--- src/rtl/fft_burst_arbiter.sv ---
// Round-robin, frame-at-a-time sharing of one burst FFT/IFFT core between two streaming requesters.
// Define FFT_ARB_STATS_EN to add per-port completed-job counters (job_cnt0/job_cnt1).
module fft_burst_arbiter #(
   parameter int unsigned DATA_WIDTH = 16,
   parameter int unsigned ADDR_WIDTH = 9
) (
   input  logic                      clk,
   input  logic                      rst,
   input  logic [4:0]                rq0_cfg,
   input  logic [4:0]                rq1_cfg,
   input  logic                      s0_valid,
   input  logic                      s0_last,
   input  logic [2*DATA_WIDTH-1:0]   s0_data,
   output logic                      s0_ready,
   input  logic                      s1_valid,
   input  logic                      s1_last,
   input  logic [2*DATA_WIDTH-1:0]   s1_data,
   output logic                      s1_ready,
   output logic                      m0_valid,
   output logic                      m0_last,
   output logic [2*DATA_WIDTH-1:0]   m0_data,
   output logic [ADDR_WIDTH:0]       m0_user,
   input  logic                      m0_ready,
   output logic                      m1_valid,
   output logic                      m1_last,
   output logic [2*DATA_WIDTH-1:0]   m1_data,
   output logic [ADDR_WIDTH:0]       m1_user,
   input  logic                      m1_ready,
   output logic                      core_cfg_valid,
   output logic [23:0]               core_cfg_data,
   input  logic                      core_cfg_ready,
   output logic                      core_s_valid,
   output logic                      core_s_last,
   output logic [2*DATA_WIDTH-1:0]   core_s_data,
   input  logic                      core_s_ready,
   input  logic                      core_m_valid,
   input  logic                      core_m_last,
   input  logic [2*DATA_WIDTH-1:0]   core_m_data,
   input  logic [ADDR_WIDTH:0]       core_m_user,
   output logic                      core_m_ready,
   output logic                      busy,
   output logic                      owner
`ifdef FFT_ARB_STATS_EN
   ,output logic [15:0]              job_cnt0
   ,output logic [15:0]              job_cnt1
`endif
);

   localparam int unsigned CFG_W      = 5;
   localparam int unsigned CORE_CFG_W = 24;

   typedef enum logic [1:0] {IDLE, CFG, LOAD, UNLOAD} state_t;

   state_t           state_q, state_d;
   logic             owner_q, owner_d;
   logic [CFG_W-1:0] cfg_q, cfg_d;
   logic             grant_c;
   logic             load_done_c;
   logic             job_done_c;

   // Datapath steering: only the owner sees the core, and only in its phase.
   always_comb begin
      core_cfg_valid = (state_q == CFG);
      core_cfg_data  = {(CORE_CFG_W-CFG_W)'(0), cfg_q};
      busy           = (state_q != IDLE);
      owner          = owner_q;
      core_s_valid   = 1'b0;
      core_s_last    = 1'b0;
      core_s_data    = '0;
      core_m_ready   = 1'b0;
      s0_ready       = 1'b0;
      s1_ready       = 1'b0;
      m0_valid       = 1'b0;
      m0_last        = 1'b0;
      m0_data        = '0;
      m0_user        = '0;
      m1_valid       = 1'b0;
      m1_last        = 1'b0;
      m1_data        = '0;
      m1_user        = '0;
      if (state_q == LOAD) begin
         if (owner_q) begin
            core_s_valid = s1_valid;
            core_s_last  = s1_last;
            core_s_data  = s1_data;
            s1_ready     = core_s_ready;
         end else begin
            core_s_valid = s0_valid;
            core_s_last  = s0_last;
            core_s_data  = s0_data;
            s0_ready     = core_s_ready;
         end
      end
      if (state_q == UNLOAD) begin
         if (owner_q) begin
            m1_valid     = core_m_valid;
            m1_last      = core_m_last;
            m1_data      = core_m_data;
            m1_user      = core_m_user;
            core_m_ready = m1_ready;
         end else begin
            m0_valid     = core_m_valid;
            m0_last      = core_m_last;
            m0_data      = core_m_data;
            m0_user      = core_m_user;
            core_m_ready = m0_ready;
         end
      end
      load_done_c = (state_q == LOAD) & core_s_valid & core_s_ready & core_s_last;
      job_done_c  = (state_q == UNLOAD) & core_m_valid & core_m_ready & core_m_last;
   end

   // Job sequencing; on contention the port that did not go last wins.
   always_comb begin
      state_d = state_q;
      owner_d = owner_q;
      cfg_d   = cfg_q;
      grant_c = (s0_valid & s1_valid) ? ~owner_q : s1_valid;
      case (state_q)
         IDLE: begin
            if (s0_valid | s1_valid) begin
               owner_d = grant_c;
               cfg_d   = grant_c ? rq1_cfg : rq0_cfg;
               state_d = CFG;
            end
         end
         CFG:     if (core_cfg_ready) state_d = LOAD;
         LOAD:    if (load_done_c)    state_d = UNLOAD;
         UNLOAD:  if (job_done_c)     state_d = IDLE;
         default: state_d = IDLE;
      endcase
   end

   always_ff @(posedge clk or posedge rst) begin
      if (rst) begin
         state_q <= IDLE;
         owner_q <= 1'b1;
         cfg_q   <= '0;
      end else begin
         state_q <= state_d;
         owner_q <= owner_d;
         cfg_q   <= cfg_d;
      end
   end

`ifdef FFT_ARB_STATS_EN
   logic [15:0] job_cnt0_q, job_cnt0_d;
   logic [15:0] job_cnt1_q, job_cnt1_d;

   always_comb begin
      job_cnt0_d = job_cnt0_q;
      job_cnt1_d = job_cnt1_q;
      if (job_done_c) begin
         if (owner_q) job_cnt1_d = job_cnt1_q + 16'd1;
         else         job_cnt0_d = job_cnt0_q + 16'd1;
      end
   end

   always_ff @(posedge clk or posedge rst) begin
      if (rst) begin
         job_cnt0_q <= '0;
         job_cnt1_q <= '0;
      end else begin
         job_cnt0_q <= job_cnt0_d;
         job_cnt1_q <= job_cnt1_d;
      end
   end

   assign job_cnt0 = job_cnt0_q;
   assign job_cnt1 = job_cnt1_q;
`endif

endmodule

--- config.mk ---
export PLATFORM = asap7
export DESIGN_NAME = fft_burst_arbiter
export DESIGN_NICKNAME = d
export VERILOG_FILES = /design/src/rtl/fft_burst_arbiter.sv
export SDC_FILE = /design/constraint.sdc
export NUM_CORES = 1
export LEC_CHECK = 0
export ABC_AREA = 0
export BUFFER_PORTS_ARGS = -buffer_cell BUFx2_ASAP7_75t_R
export CAP_MARGIN = 15
export CORE_MARGIN = 2
export CORE_UTILIZATION = 27
export CORNER = BC
export DETAILED_ROUTE_END_ITERATION = 16
export PLACE_DENSITY = 0.67
export SLEW_MARGIN = 20
export SYNTH_ARGS = -nofsm -noshare
export SYNTH_HDL_FRONTEND = slang
export SYNTH_SLANG_ARGS = --single-unit
--- constraint.sdc ---
# times in ps, capacitances in fF
create_clock -name clk -period 240 [get_ports clk]
set_input_delay 48 -clock clk [delete_from_list [all_inputs] [get_ports clk]]
set_output_delay 48 -clock clk [all_outputs]
set_load 2 [all_outputs]
Yosys cells after proc, flatten, opt, wreduce, memory -nomap -nowiden --
Index checks and enable logic that the tools add are counted. W data, S select, Z words.
Storage, ports and cells: memory bits (read-only) 0, output and inout bits 152, memories kept 0, latch bits 0, word-level logic and storage cells 58, input bits 128, register bits 8, RAM bits 0
Cells by class: bitwise logic cells 9, magnitude comparators 0, multiplexer cells 35, div/mod/pow operators 0, reductions and logical operators 4, equality and inequality tests 7, add/subtract/negate cells 0, shifts and indexed selects 0, multipliers 0
Operators by type and width (number):
- $mux W32 | 6
- $mux W10 | 4
- $mux W1 | 19
- $mux W2 | 4
- $pmux W2 S4 | 1
- $and A1 B1 Y1 | 7
- $ne A2 B2 Y1 const B | 3
- $mux W5 | 1
- $eq A2 B2 Y1 const B | 2
- $reduce_and A4 Y1 | 1
- $eq A2 B1 Y1 const B | 1
- $logic_not A2 Y1 | 1
- $ne A2 B1 Y1 const B | 1
- $reduce_and A2 Y1 | 1
- $reduce_bool A2 Y1 | 1
- $not A1 Y1 | 1
- $or A1 B1 Y1 | 1

Logic depth before layout (Yosys ltp) --
Gate-level depths: netlist (run 1).
word-level depth 7, mapped depth 6, gate-level depth less buffers 5

Worst setup path after synthesis (run 1) --
Ideal clock, no wire load.
path type reg2out, from reg owner_q (netlist: owner), to out m1_data[22], stages on the path, launching flop included 5, buffers on the path 2, arrival 140.5 ps, setup slack 51.5 ps, data required time 192.0 ps, cells stage by stage DFFASRHQNx1 -> INVx1 -> BUFx2 -> BUFx3 -> AND3x1
On the way: word-level cells in the longest chain between the ends 2
RTL lines:
- from (decl) | RTL line 55 | logic owner_q, owner_d;
- from (signal assigned) | RTL line 141 | owner_q <= owner_d;
- $mux W32 | RTL line 95 | if (owner_q) begin
- $mux W32 | RTL line 94 | if (state_q == UNLOAD) begin
- to (decl) | RTL line 26 | output logic [2*DATA_WIDTH-1:0] m1_data,
No other way between the ends.

Worst setup path after layout (run 1) --
from reg state_q[1], to out core_s_data[0]
On the way: word-level cells in the longest chain between the ends 2
RTL lines:
- from (decl) | RTL line 54 | state_t state_q, state_d;
- from (signal assigned) | RTL line 140 | state_q <= state_d;
- $eq A2 B2 Y1 | RTL line 81 | if (state_q == LOAD) begin
- $mux W32 | RTL line 81
- to (decl) | RTL line 34 | output logic [2*DATA_WIDTH-1:0] core_s_data,
No other way between the ends.

==> summary.txt, run 1 <==
Floorplanning
  – DIE AREA: 203 µm²
  – Die Span X: 14.3 µm
  – FP Rows: 37
  – Die Span Y: 14.3 µm
  – Core ar.: 101 µm²
  – Initial Util: 0.280
  – Ports: 280

Clock network
  – TritonCTS Buffers: 3
  – Clk buf depth: 2
  – Worst-path clk slew: 12 ps
  – H-Tree Depth: 1
  – Worst-skew pair later-pin latency: 28 ps
  – Root Buffer: BUFx2
  – Clock Sinks: 8
  – CTS Hold Buffers Added: 0
  – CTS tree: done

Power and ir drop
  – Static Leak: 32.2 nW
  – Pwr/cell area: 34300 nW/µm²
  – Peak supply drop: 10.3 mV

Run
  – Number of max-cap violations: 0

Critical path
  – WP data required: 192 ps
  – Reg2reg end: cfg_q[3]
  – Slowest cell delay on critical path: 62 ps
  – CP max FO: 37
  – Reg2reg start: owner
  – Cell-by-cell trace of the critical path: INVx2 > AND2x4 > AND2x2 > BUFx2
  – R2R Setup Slk: 31 ps
  – Worst EP arrival: 186 ps
  – Setup Crit Path Kind: flop to output port
  – Reg2Reg Depth: 6
  – Buffer and inverter count on the worst path: 2
  – CP startpoint kind: flop
  – CP delay by family, top: flip-flops
  – Slowest CP cell: DFFASRHQNx1
  – Crit path capture type: output port

Global routing
  – Largest net degree at the start of global routing: 83
  – Remaining global-route overflow: 0
  – Vias in the first global route: 3383
  – First-pass GRT wire length: 2090 µm
  – Total track usage: 0.0797

Logic synthesis
  – Synth Warn #: 1
  – Post-synthesis xor/xnor area fraction: 0
  – Simple-gate area share of the yosys netlist: 0.546
  – Count leader, synth: AND3x1
  – Synthesized instance count: 306
  – Seq/Total Area, Yosys: 0.107
  – Netlist cell types: 22
  – Ys async rst share: 1.00
  – Largest family of logic cells by synthesized area: simple AND/OR/NAND/NOR gates
  – Ys flop type: DFFASRHQNx1
  – Average size of a mapped cell: 0.0927 µm²
  – Fraction of the mapped netlist area in adder cells: 0
  – Post-synth top area share: 0.281
  – Synth top area cells: AND3x1 (28%), AND2x2 (22%), BUFx2 (12%), AO21x1 (11%), DFFASRHQNx1 (11%)
  – Synth Cell Area: 28.4 µm²
  – Yosys reg bits: 8
  – Compound-Gate Fraction of Synth Area: 0.179
  – Most common library cells after synthesis: AND3x1 (91), AND2x2 (71), BUFx2 (45)
  – Cell taking the most area after synthesis: AND3x1

Detailed routing
  – Final ANT Viol Nets: 0
  – 1st-iter DRT viols: 110
  – Routed len/inst: 2.33 µm
  – Drt total wl: 1470 µm
  – Drt pass-1 iters: 3
  – Via Count: 3708
  – DRC viols: 0
  – Vias per std cell: 5.89

Timing
  – Tightest Pin Transition: 67.4 ps
  – Final Max Slew Viols: 0
  – # setup viols final: 0
  – Max-slew headroom: 0.789
  – Endpoints failing hold: 0
  – Fmax: 4280 MHz
  – Tcrit/Tclk final: 0.974
  – Tmin final: 234 ps
  – RSZ-0062 raised after global routing: no
  – Layout Skew: 1.68 ps
  – Worst Slack Setup Final: 6.20 ps
  – Setup TNS: 0 ps

Cells and area
  – Layout cell share with drive strength beyond 1: 0.651
  – Fillers: 609
  – Fin nets: 686
  – Synth-to-Final Area Change: 71.0%
  – Antenna Cells: 0

Outcome
  – Outcome: complete, no violations

Placement
  – RePlAce Congestion: 0.561
  – Buffers on Ports: 260
  – DP Worst Slack: 24.5 ps
  – Post-DP HPWL: 1270 µm

Worst hold path
  – Worst hold path type: primary input to async pin
[state kept, by name, summed over array words and instances (netlist names)]
register and cells:
state_q 2, owner 1, cfg_q 5
[worst max-delay path by stage]
stage | depth (start not counted) | slack (ps) | to | startpoint
2_1_floorplan | 4 | 51 | m1_data[22] | owner
3_3_place_gp | 5 | 23 | core_m_ready | owner
3_5_place_dp | 5 | 25 | core_s_data[0] | owner
4_1_cts | 5 | 0.8 | core_m_ready | owner
6_report | 4 | 6 | core_s_data[0] | state_q[1]
5_1_grt | 6 | 0.07 | core_s_data[22] | owner
[worst register-to-register path, stage delays in order (launching register included)]
cell	delay, ps
DFFASRHQNx1	54
BUFx3	19
BUFx5	32
OA21x2	44
NAND2x1	10
OA211x2	27
AOI21x1	9
[cell type report]
class | count | area [µm²] | area share
multi-input cells | 228 | 20.6 | 0.424
repair buffers | 272 | 20.5 | 0.422
flip-flops and latches | 8 | 3.03 | 0.0625
well taps | 74 | 2.16 | 0.0445
tie cells | 27 | 1.18 | 0.0243
inverters | 17 | 0.816 | 0.0168
clock buffers | 3 | 0.219 | 0.00451
repair inverters | 1 | 0.0583 | 0.00120
[layer usage]
metal | wire, µm | up-vias | global-route usage
M7 | 0 | - | 0
M6 | 0 | 0 | 0
M5 | 166 | 0 | 0.0523
M4 | 311 | 134 | 0.0892
M3 | 511 | 406 | 0.120
M2 | 476 | 1693 | 0.142
M1 | - | 1475 | -
[what timing repair did]
| item | 4_1_cts | 5_1_grt |
|---|---|---|
| gates resized for setup | 2 | 10 |
| pin swaps | 0 | 1 |
| endpoints found under the hold margin | 0 | 0 |
| setup buffers | 0 | 4 |
| endpoints found under the setup margin | 35 | 60 |
| cloned | 0 | 3 |
[placed cells by master, fill, tap and decap left out]
master,instances
INVx2,3
BUFx3,5
NOR2x1,2
AND2x4,2
NOR2x2,1
OR3x1,2
OA21x2,3
TIEHIx1,8
DFFASRHQNx1,8
BUFx4f,1
INVx1,14
AND3x1,91
BUFx2,263
TIELOx1,19
NAND2x1,5
AOI21x1,5
AND4x1,1
BUFx10,1
OA211x2,6
AND2x2,71
BUFx12,1
OAI21x1,3
BUFx6f,2
AO21x1,36
INVx4,1
BUFx5,2
[kinds of logic (layout without fill, tap and decap cells)]
family | count (synthesis) | after routing
other | 2 | 27
and+or+nand+nor | 175 | 175
buffers and inverters | 68 | 293
AOI/OAI and AO/OA | 53 | 53
DFF | 8 | 8
[per-stage QoR]
stage | utilization | std cells | cell area (µm²) | power [mW] | hold slack, ps
after detailed placement | 0.468 | 620 | 47.5 | 1.60 | 39.9
after global placement | 0.468 | 620 | 47.5 | 1.59 | 39.4
final | 0.478 | 630 | 48.5 | 1.67 | 29.8
after floorplan | - | 331 | 29.5 | 1.20 | 38.0
after global routing | 0.478 | 630 | 48.5 | 1.75 | 30.1
after CTS | 0.471 | 623 | 47.7 | 1.64 | 30.1
[where the power goes]
part / switching [mW] / internal [mW]
clock network: 0.0171 / 0.0167
logic: 0.761 / 0.745
registers: 0.0357 / 0.0911
Note: power is estimated with default switching activity, not from simulation.
==> run 2, diff against run 1 <==
==> constraint.sdc (replaced) <==
# times in ps, capacitances in fF
create_clock -name clk -period 240 [get_ports clk]
set_input_delay 48 -clock clk [delete_from_list [all_inputs] [get_ports clk]]
set_output_delay 48 -clock clk [all_outputs]
set_load 10 [all_outputs]
==> run 2 against run 1 <==
The flow now finishes with violations (setup timing); worst hold slack worse by 0.081 ps; maximum frequency fell by 5.1%; sequential cell count stayed put; register-to-register slack gained 12 ps; via count up 3.0%; clock power about the same; global-route usage up 0.40 points.
==> summary.txt, run 2 (synthesized netlist as in run 1, its figures left out) <==
Global routing
  – GR Util M2: 0.151 (+0.00863)
  – Largest net degree at the start of global routing: 42 (-49%)
  – M4 usage: 0.0875 (-0.00170)
  – M3 usage: 0.136 (+0.0160)
  – Remaining global-route overflow: 0 (unchanged)
  – Total track usage: 0.0836 (+0.00396)
  – Vias in the first global route: 3549 (+4.9%)
  – First-pass GRT wire length: 2190 µm (+4.5%)
  – Most Crowded Layer GR: M2

Floorplanning
  – Initial Util: 0.280 (unchanged)
  – Die Span X: 14.3 µm (unchanged)
  – Core ar.: 101 µm² (unchanged)
  – Ports: 280 (unchanged)
  – FP Rows: 37 (unchanged)
  – DIE AREA: 203 µm² (unchanged)
  – Die Span Y: 14.3 µm (unchanged)

Critical path
  – WP data required: 192 ps (about the same)
  – Buffer and inverter count on the worst path: 3 (+1)
  – CP max FO: 37 (unchanged)
  – CP delay by family, top: buffers and inverters
  – Setup Crit Path Kind: flop to output port
  – Crit path capture type: output port
  – Slowest cell delay on critical path: 48 ps (-14 ps)
  – Cell-by-cell trace of the critical path: BUFx3 > INVx2 > AND2x6 > AND2x2 > BUFx2
  – CP startpoint kind: flop
  – Slowest CP cell: DFFASRHQNx1
  – R2R Setup Slk: 43 ps (+12 ps)
  – Worst EP arrival: 198 ps (+12 ps)

Detailed routing
  – Drt pass-1 iters: 4 (+1)
  – Vias per std cell: 5.98 (+1.6%)
  – Routed len/inst: 2.35 µm (+1.1%)
  – Drt total wl: 1500 µm (+2.6%)
  – Via Count: 3821 (+3.0%)
  – Final ANT Viol Nets: 0 (unchanged)
  – DRC viols: 0 (unchanged)
  – 1st-iter DRT viols: 123 (+12%)

Outcome
  – Violated checks: setup timing
  – Outcome: finished, violations left

Timing
  – Layout Skew: 1.21 ps (-0.461 ps)
  – Fmax: 4060 MHz (-5.1%)
  – Tightest Pin Transition: 65.4 ps (-2.09 ps)
  – Max-slew headroom: 0.796 (+0.00653)
  – Endpoints failing hold: 0 (unchanged)
  – Hold WS: 29.7 ps (-0.0810 ps)
  – Tmin final: 246 ps (+12.5 ps)
  – # setup viols final: 18 (+18)
  – Tcrit/Tclk final: 1.03 (+0.0521)
  – Worst Slack Setup Final: -6.30 ps (-12.5 ps)
  – Final Max Slew Viols: 0 (unchanged)
  – Setup TNS: -63.4 ps (-63.4 ps)

Run
  – Number of max-cap violations: 0 (unchanged)

Power and ir drop
  – Final Total Pwr: 2.67 mW (+60%)
  – Static Leak: 33.7 nW (+4.6%)
  – Peak supply drop: 15.5 mV (+51%)
  – Pwr/cell area: 53500 nW/µm² (+56%)

Cells and area
  – Antenna Cells: 0 (unchanged)
  – Synth-to-Final Area Change: 75.8%
  – Fin nets: 695 (+1.3%)
  – Most flops, register: cfg_q
  – Layout cell share with drive strength beyond 1: 0.657 (+0.00556)
  – Non-Filler Instances: 639 (+1.4%)
  – Max reg flops: 5 (unchanged)
  – Most common cell after layout, fill and taps aside: BUFx2
  – Most frequent cells in the layout: BUFx2 (243), AND3x1 (91), AND2x2 (68)
  – Final core occ: 0.492 (+0.0135)

Clock network
  – H-Tree Depth: 1 (unchanged)
  – TritonCTS Buffers: 3 (unchanged)
  – CTS Hold Buffers Added: 0 (unchanged)
  – Clk buf depth: 2 (unchanged)
  – Worst-skew pair later-pin latency: 28 ps (about the same)
  – CTS tree: done
  – Clock Sinks: 8 (unchanged)
  – Root Buffer: BUFx2
  – Worst-path clk slew: 12 ps (about the same)

Placement
  – RePlAce Congestion: 0.552 (-1.7%)
  – Post-DP HPWL: 1300 µm (+2.6%)
  – Placed cell count: 623 (+0.48%)
  – Buffers on Ports: 260 (unchanged)

Worst hold path
  – Worst hold path type: primary input to async pin
run 2: path summary, 6_finish.rpt:
kind	start	end	cells past startpoint
max reg2reg	owner	cfg_q[3]	7
min in group clk	cfg_q[3]	cfg_q[3]	1
max in group asynchronous	rst	owner	2
min reg2reg	cfg_q[3]	cfg_q[3]	1
max	state_q[1]	core_s_data[0]	5
min	rst	cfg_q[0]	2
run 2: area by class of cell:
cell class	count	area [µm²]
Sequential cell	8	3.03
Tie cell	27	1.18
Tap cell	74	2.16
Multi-Input combinational cell	228	20.8
Clock buffer	3	0.219
Fill cell	649	51.5
Inverter	17	0.802
Timing Repair Buffer	282	21.7
run 2: repair_timing:
| action | 4_1_cts | 5_1_grt |
|---|---|---|
| gates resized for setup | 7 | 25 |
| pin swaps | 0 | 1 |
| cloned | 3 | 0 |
| setup buffers | 5 | 5 |
| endpoints found under the setup margin | 68 | 93 |
run 2: stage by stage:
stage | area (µm²) | worst slack, ps
CTS | 49.0 | 1.52
floorplan | 29.5 | 19.3
detailed placement | 47.8 | 16.0
finish | 49.9 | -6.30
global placement | 47.8 | 16.4
global route | 49.9 | -8.61
run 2: power breakdown:
part	leakage (nW)	switching, mW	internal [mW]
combinational	32.6	1.68	0.842
clock	0.130	0.0174	0.0168
sequential	0.986	0.0213	0.0910
run 2: routing by layer:
layer  wire [µm]  part of all wire
M2           493              0.33
M7             0                 0
M5           148             0.098
M6             0                 0
M3           559              0.37
M4           303              0.20
run 2: worst register-to-register path: stages (launching register included):
cell         delay (ps)
DFFASRHQNx1          43
BUFx3                18
BUFx3                15
BUFx6f               23
OA21x2               39
NAND2x1               9
OA211x2              27
AOI21x1               9
==> run 3, diff against run 2 <==
--- a/config.mk
+++ b/config.mk
@@ -13,7 +13,7 @@
 export CORNER = BC
 export DETAILED_ROUTE_END_ITERATION = 16
 export PLACE_DENSITY = 0.67
-export SLEW_MARGIN = 20
+export REMOVE_ABC_BUFFERS = 1
 export SYNTH_ARGS = -nofsm -noshare
 export SYNTH_HDL_FRONTEND = slang
 export SYNTH_SLANG_ARGS = --single-unit
==> run 3 against run 2 <==
The flow now finishes without violations; final area fell by 0.41%; worst hold slack better by 0.45 ps; critical endpoint is now m0_data[17]; critical path type unchanged; sequential power is essentially flat.
==> summary.txt, run 3 (synthesized netlist as in run 1, its figures left out) <==
Run
  – Number of max-cap violations: 0 (unchanged)

Clock network
  – Root Buffer: BUFx2
  – Clock Sinks: 8 (unchanged)
  – Worst-skew pair later-pin latency: 27 ps (about the same)
  – Worst-path clk slew: 11 ps (about the same)
  – CTS tree: done
  – H-Tree Depth: 1 (unchanged)
  – CTS Hold Buffers Added: 0 (unchanged)
  – TritonCTS Buffers: 3 (unchanged)
  – Clk buf depth: 2 (unchanged)

Placement
  – Post-DP HPWL: 1280 µm (-1.2%)
  – Buffers on Ports: 260 (unchanged)
  – Placed cell count: 624 (+0.16%)
  – RePlAce Congestion: 0.585 (+6.1%)
  – DP Worst Slack: 22.1 ps (+6.20 ps)

Detailed routing
  – M2 wire length: 374 µm (-24%)
  – Vias per std cell: 6.05 (+1.1%)
  – Via Count: 3828 (+0.18%)
  – Final ANT Viol Nets: 0 (unchanged)
  – DRC viols: 0 (unchanged)
  – Drt pass-1 iters: 4 (unchanged)
  – Routed M3 length: 596 µm (+6.6%)
  – Drt total wl: 1480 µm (-1.7%)
  – Routed len/inst: 2.33 µm (-0.80%)
  – 1st-iter DRT viols: 85 (-31%)
  – Routed length on M4: 281 µm (-7.3%)

Timing
  – Worst Slack Setup Final: 3.18 ps (+9.48 ps)
  – Layout Skew: 1.42 ps (+0.210 ps)
  – Setup TNS: 0 ps (+63.4 ps)
  – Endpoints failing hold: 0 (unchanged)
  – Hold WS: 30.1 ps (+0.446 ps)
  – Tcrit/Tclk final: 0.987 (-0.0395)
  – Tightest Pin Transition: 99.1 ps (+33.7 ps)
  – Max-slew headroom: 0.690 (-0.105)
  – Final Max Slew Viols: 0 (unchanged)
  – Tmin final: 237 ps (-9.48 ps)
  – Fmax: 4220 MHz (+4.0%)
  – # setup viols final: 0 (-18)

Floorplanning
  – DIE AREA: 203 µm² (unchanged)
  – Die Span X: 14.3 µm (unchanged)
  – Core ar.: 101 µm² (unchanged)
  – Initial Util: 0.280 (unchanged)
  – FP Rows: 37 (unchanged)
  – Die Span Y: 14.3 µm (unchanged)
  – Ports: 280 (unchanged)

Cells and area
  – Non-Filler Instances: 633 (-0.94%)
  – Max reg flops: 5 (unchanged)
  – Most common cell after layout, fill and taps aside: BUFx2
  – Most frequent cells in the layout: BUFx2 (224), AND3x1 (91), AND2x2 (70)
  – Layout cell share with drive strength beyond 1: 0.653 (-0.00369)
  – Antenna Cells: 0 (unchanged)
  – Fin nets: 689 (-0.86%)
  – Most flops, register: cfg_q
  – Synth-to-Final Area Change: 75.1%
  – Final core occ: 0.490 (-0.00201)

Critical path
  – Setup Crit Path Kind: flop to output port
  – Crit path capture type: output port
  – Worst EP arrival: 189 ps (-9 ps)
  – Cell-by-cell trace of the critical path: NOR2x2 > BUFx6f > AND3x1 > BUFx2
  – Slowest cell delay on critical path: 49 ps (about the same)
  – CP max FO: 66 (+78%)
  – WP data required: 192 ps (about the same)
  – CP startpoint kind: flop
  – Slowest CP cell: DFFASRHQNx1

Outcome
  – Outcome: complete, no violations

Global routing
  – Total track usage: 0.0790 (-0.00465)
  – Largest net degree at the start of global routing: 67 (+60%)
  – Vias in the first global route: 3650 (+2.8%)
  – Remaining global-route overflow: 0 (unchanged)
  – First-pass GRT wire length: 2050 µm (-6.1%)

Worst hold path
  – Worst hold path type: primary input to async pin

Power and ir drop
  – Peak supply drop: 17.8 mV (+15%)
  – Static Leak: 33.9 nW (+0.59%)
  – Pwr/cell area: 53400 nW/µm² (-0.21%)
==> run 3: changes by cell type in the layout (fill, tap and decap cells not counted), sizes merged <==
cell	change
BUF	-6
==> run 3: timing repair <==
action | CTS | global route
pin swaps | 0 | 1
resized for setup | 3 | 46
endpoints found under the setup margin | 26 | 75
cloned | 0 | 2
setup buffers | 0 | 4
==> run 3: report_power, final <==
group	internal, mW	switching, mW	total (mW)
combinational	0.830	1.68	2.51
sequential	0.0910	0.0209	0.112
clock	0.0167	0.0163	0.0330
total	0.938	1.71	2.65
==> run 3: layout make-up <==
| cell class | instances | area [µm²] |
|---|---|---|
| Timing Repair Buffer | 276 | 21.6 |
| Fill cell | 601 | 51.7 |
| Tie cell | 27 | 1.18 |
| Inverter | 17 | 0.802 |
| Sequential cell | 8 | 3.03 |
| Tap cell | 74 | 2.16 |
| Multi-Input combinational cell | 228 | 20.7 |
| Clock buffer | 3 | 0.219 |
==> run 3: final timing paths <==
path | startpoint | endpoint | slack [ps] | cells past startpoint
worst max-delay path | state_q[1] | m0_data[17] | 3 | 4
worst min-delay path | rst | cfg_q[0] | 30 | 2
worst max register to register | owner | cfg_q[1] | 43 | 7
worst min register to register | cfg_q[4] | cfg_q[4] | 39 | 1
max in group asynchronous | rst | owner | 183 | 2
min in group clk | cfg_q[4] | cfg_q[4] | 39 | 1
==> run 3: critical path, delay by kind of cell (launching register included) <==
kind,cells,cell delay (ps)
DFF,1,49
buffers and inverters,2,50
and+or+nand+nor,2,36
==> run 3: per-stage QoR <==
stage / power [mW] / cell area [µm²]
3_3_place_gp: 2.50 / 47.8
3_5_place_dp: 2.51 / 47.8
5_1_grt: 2.73 / 49.7
2_1_floorplan: 1.96 / 25.6
6_report: 2.65 / 49.7
4_1_cts: 2.56 / 48.1
==> run 3: metal layers <==
metal | up-vias | GRT usage | share of wire
M1 | 1481 | - | -
M2 | 1724 | 0.109 | 0.25
M3 | 417 | 0.139 | 0.40
M4 | 202 | 0.0791 | 0.19
M5 | 2 | 0.0705 | 0.15
M6 | 2 | 0 | 0
M7 | - | 0 | 0
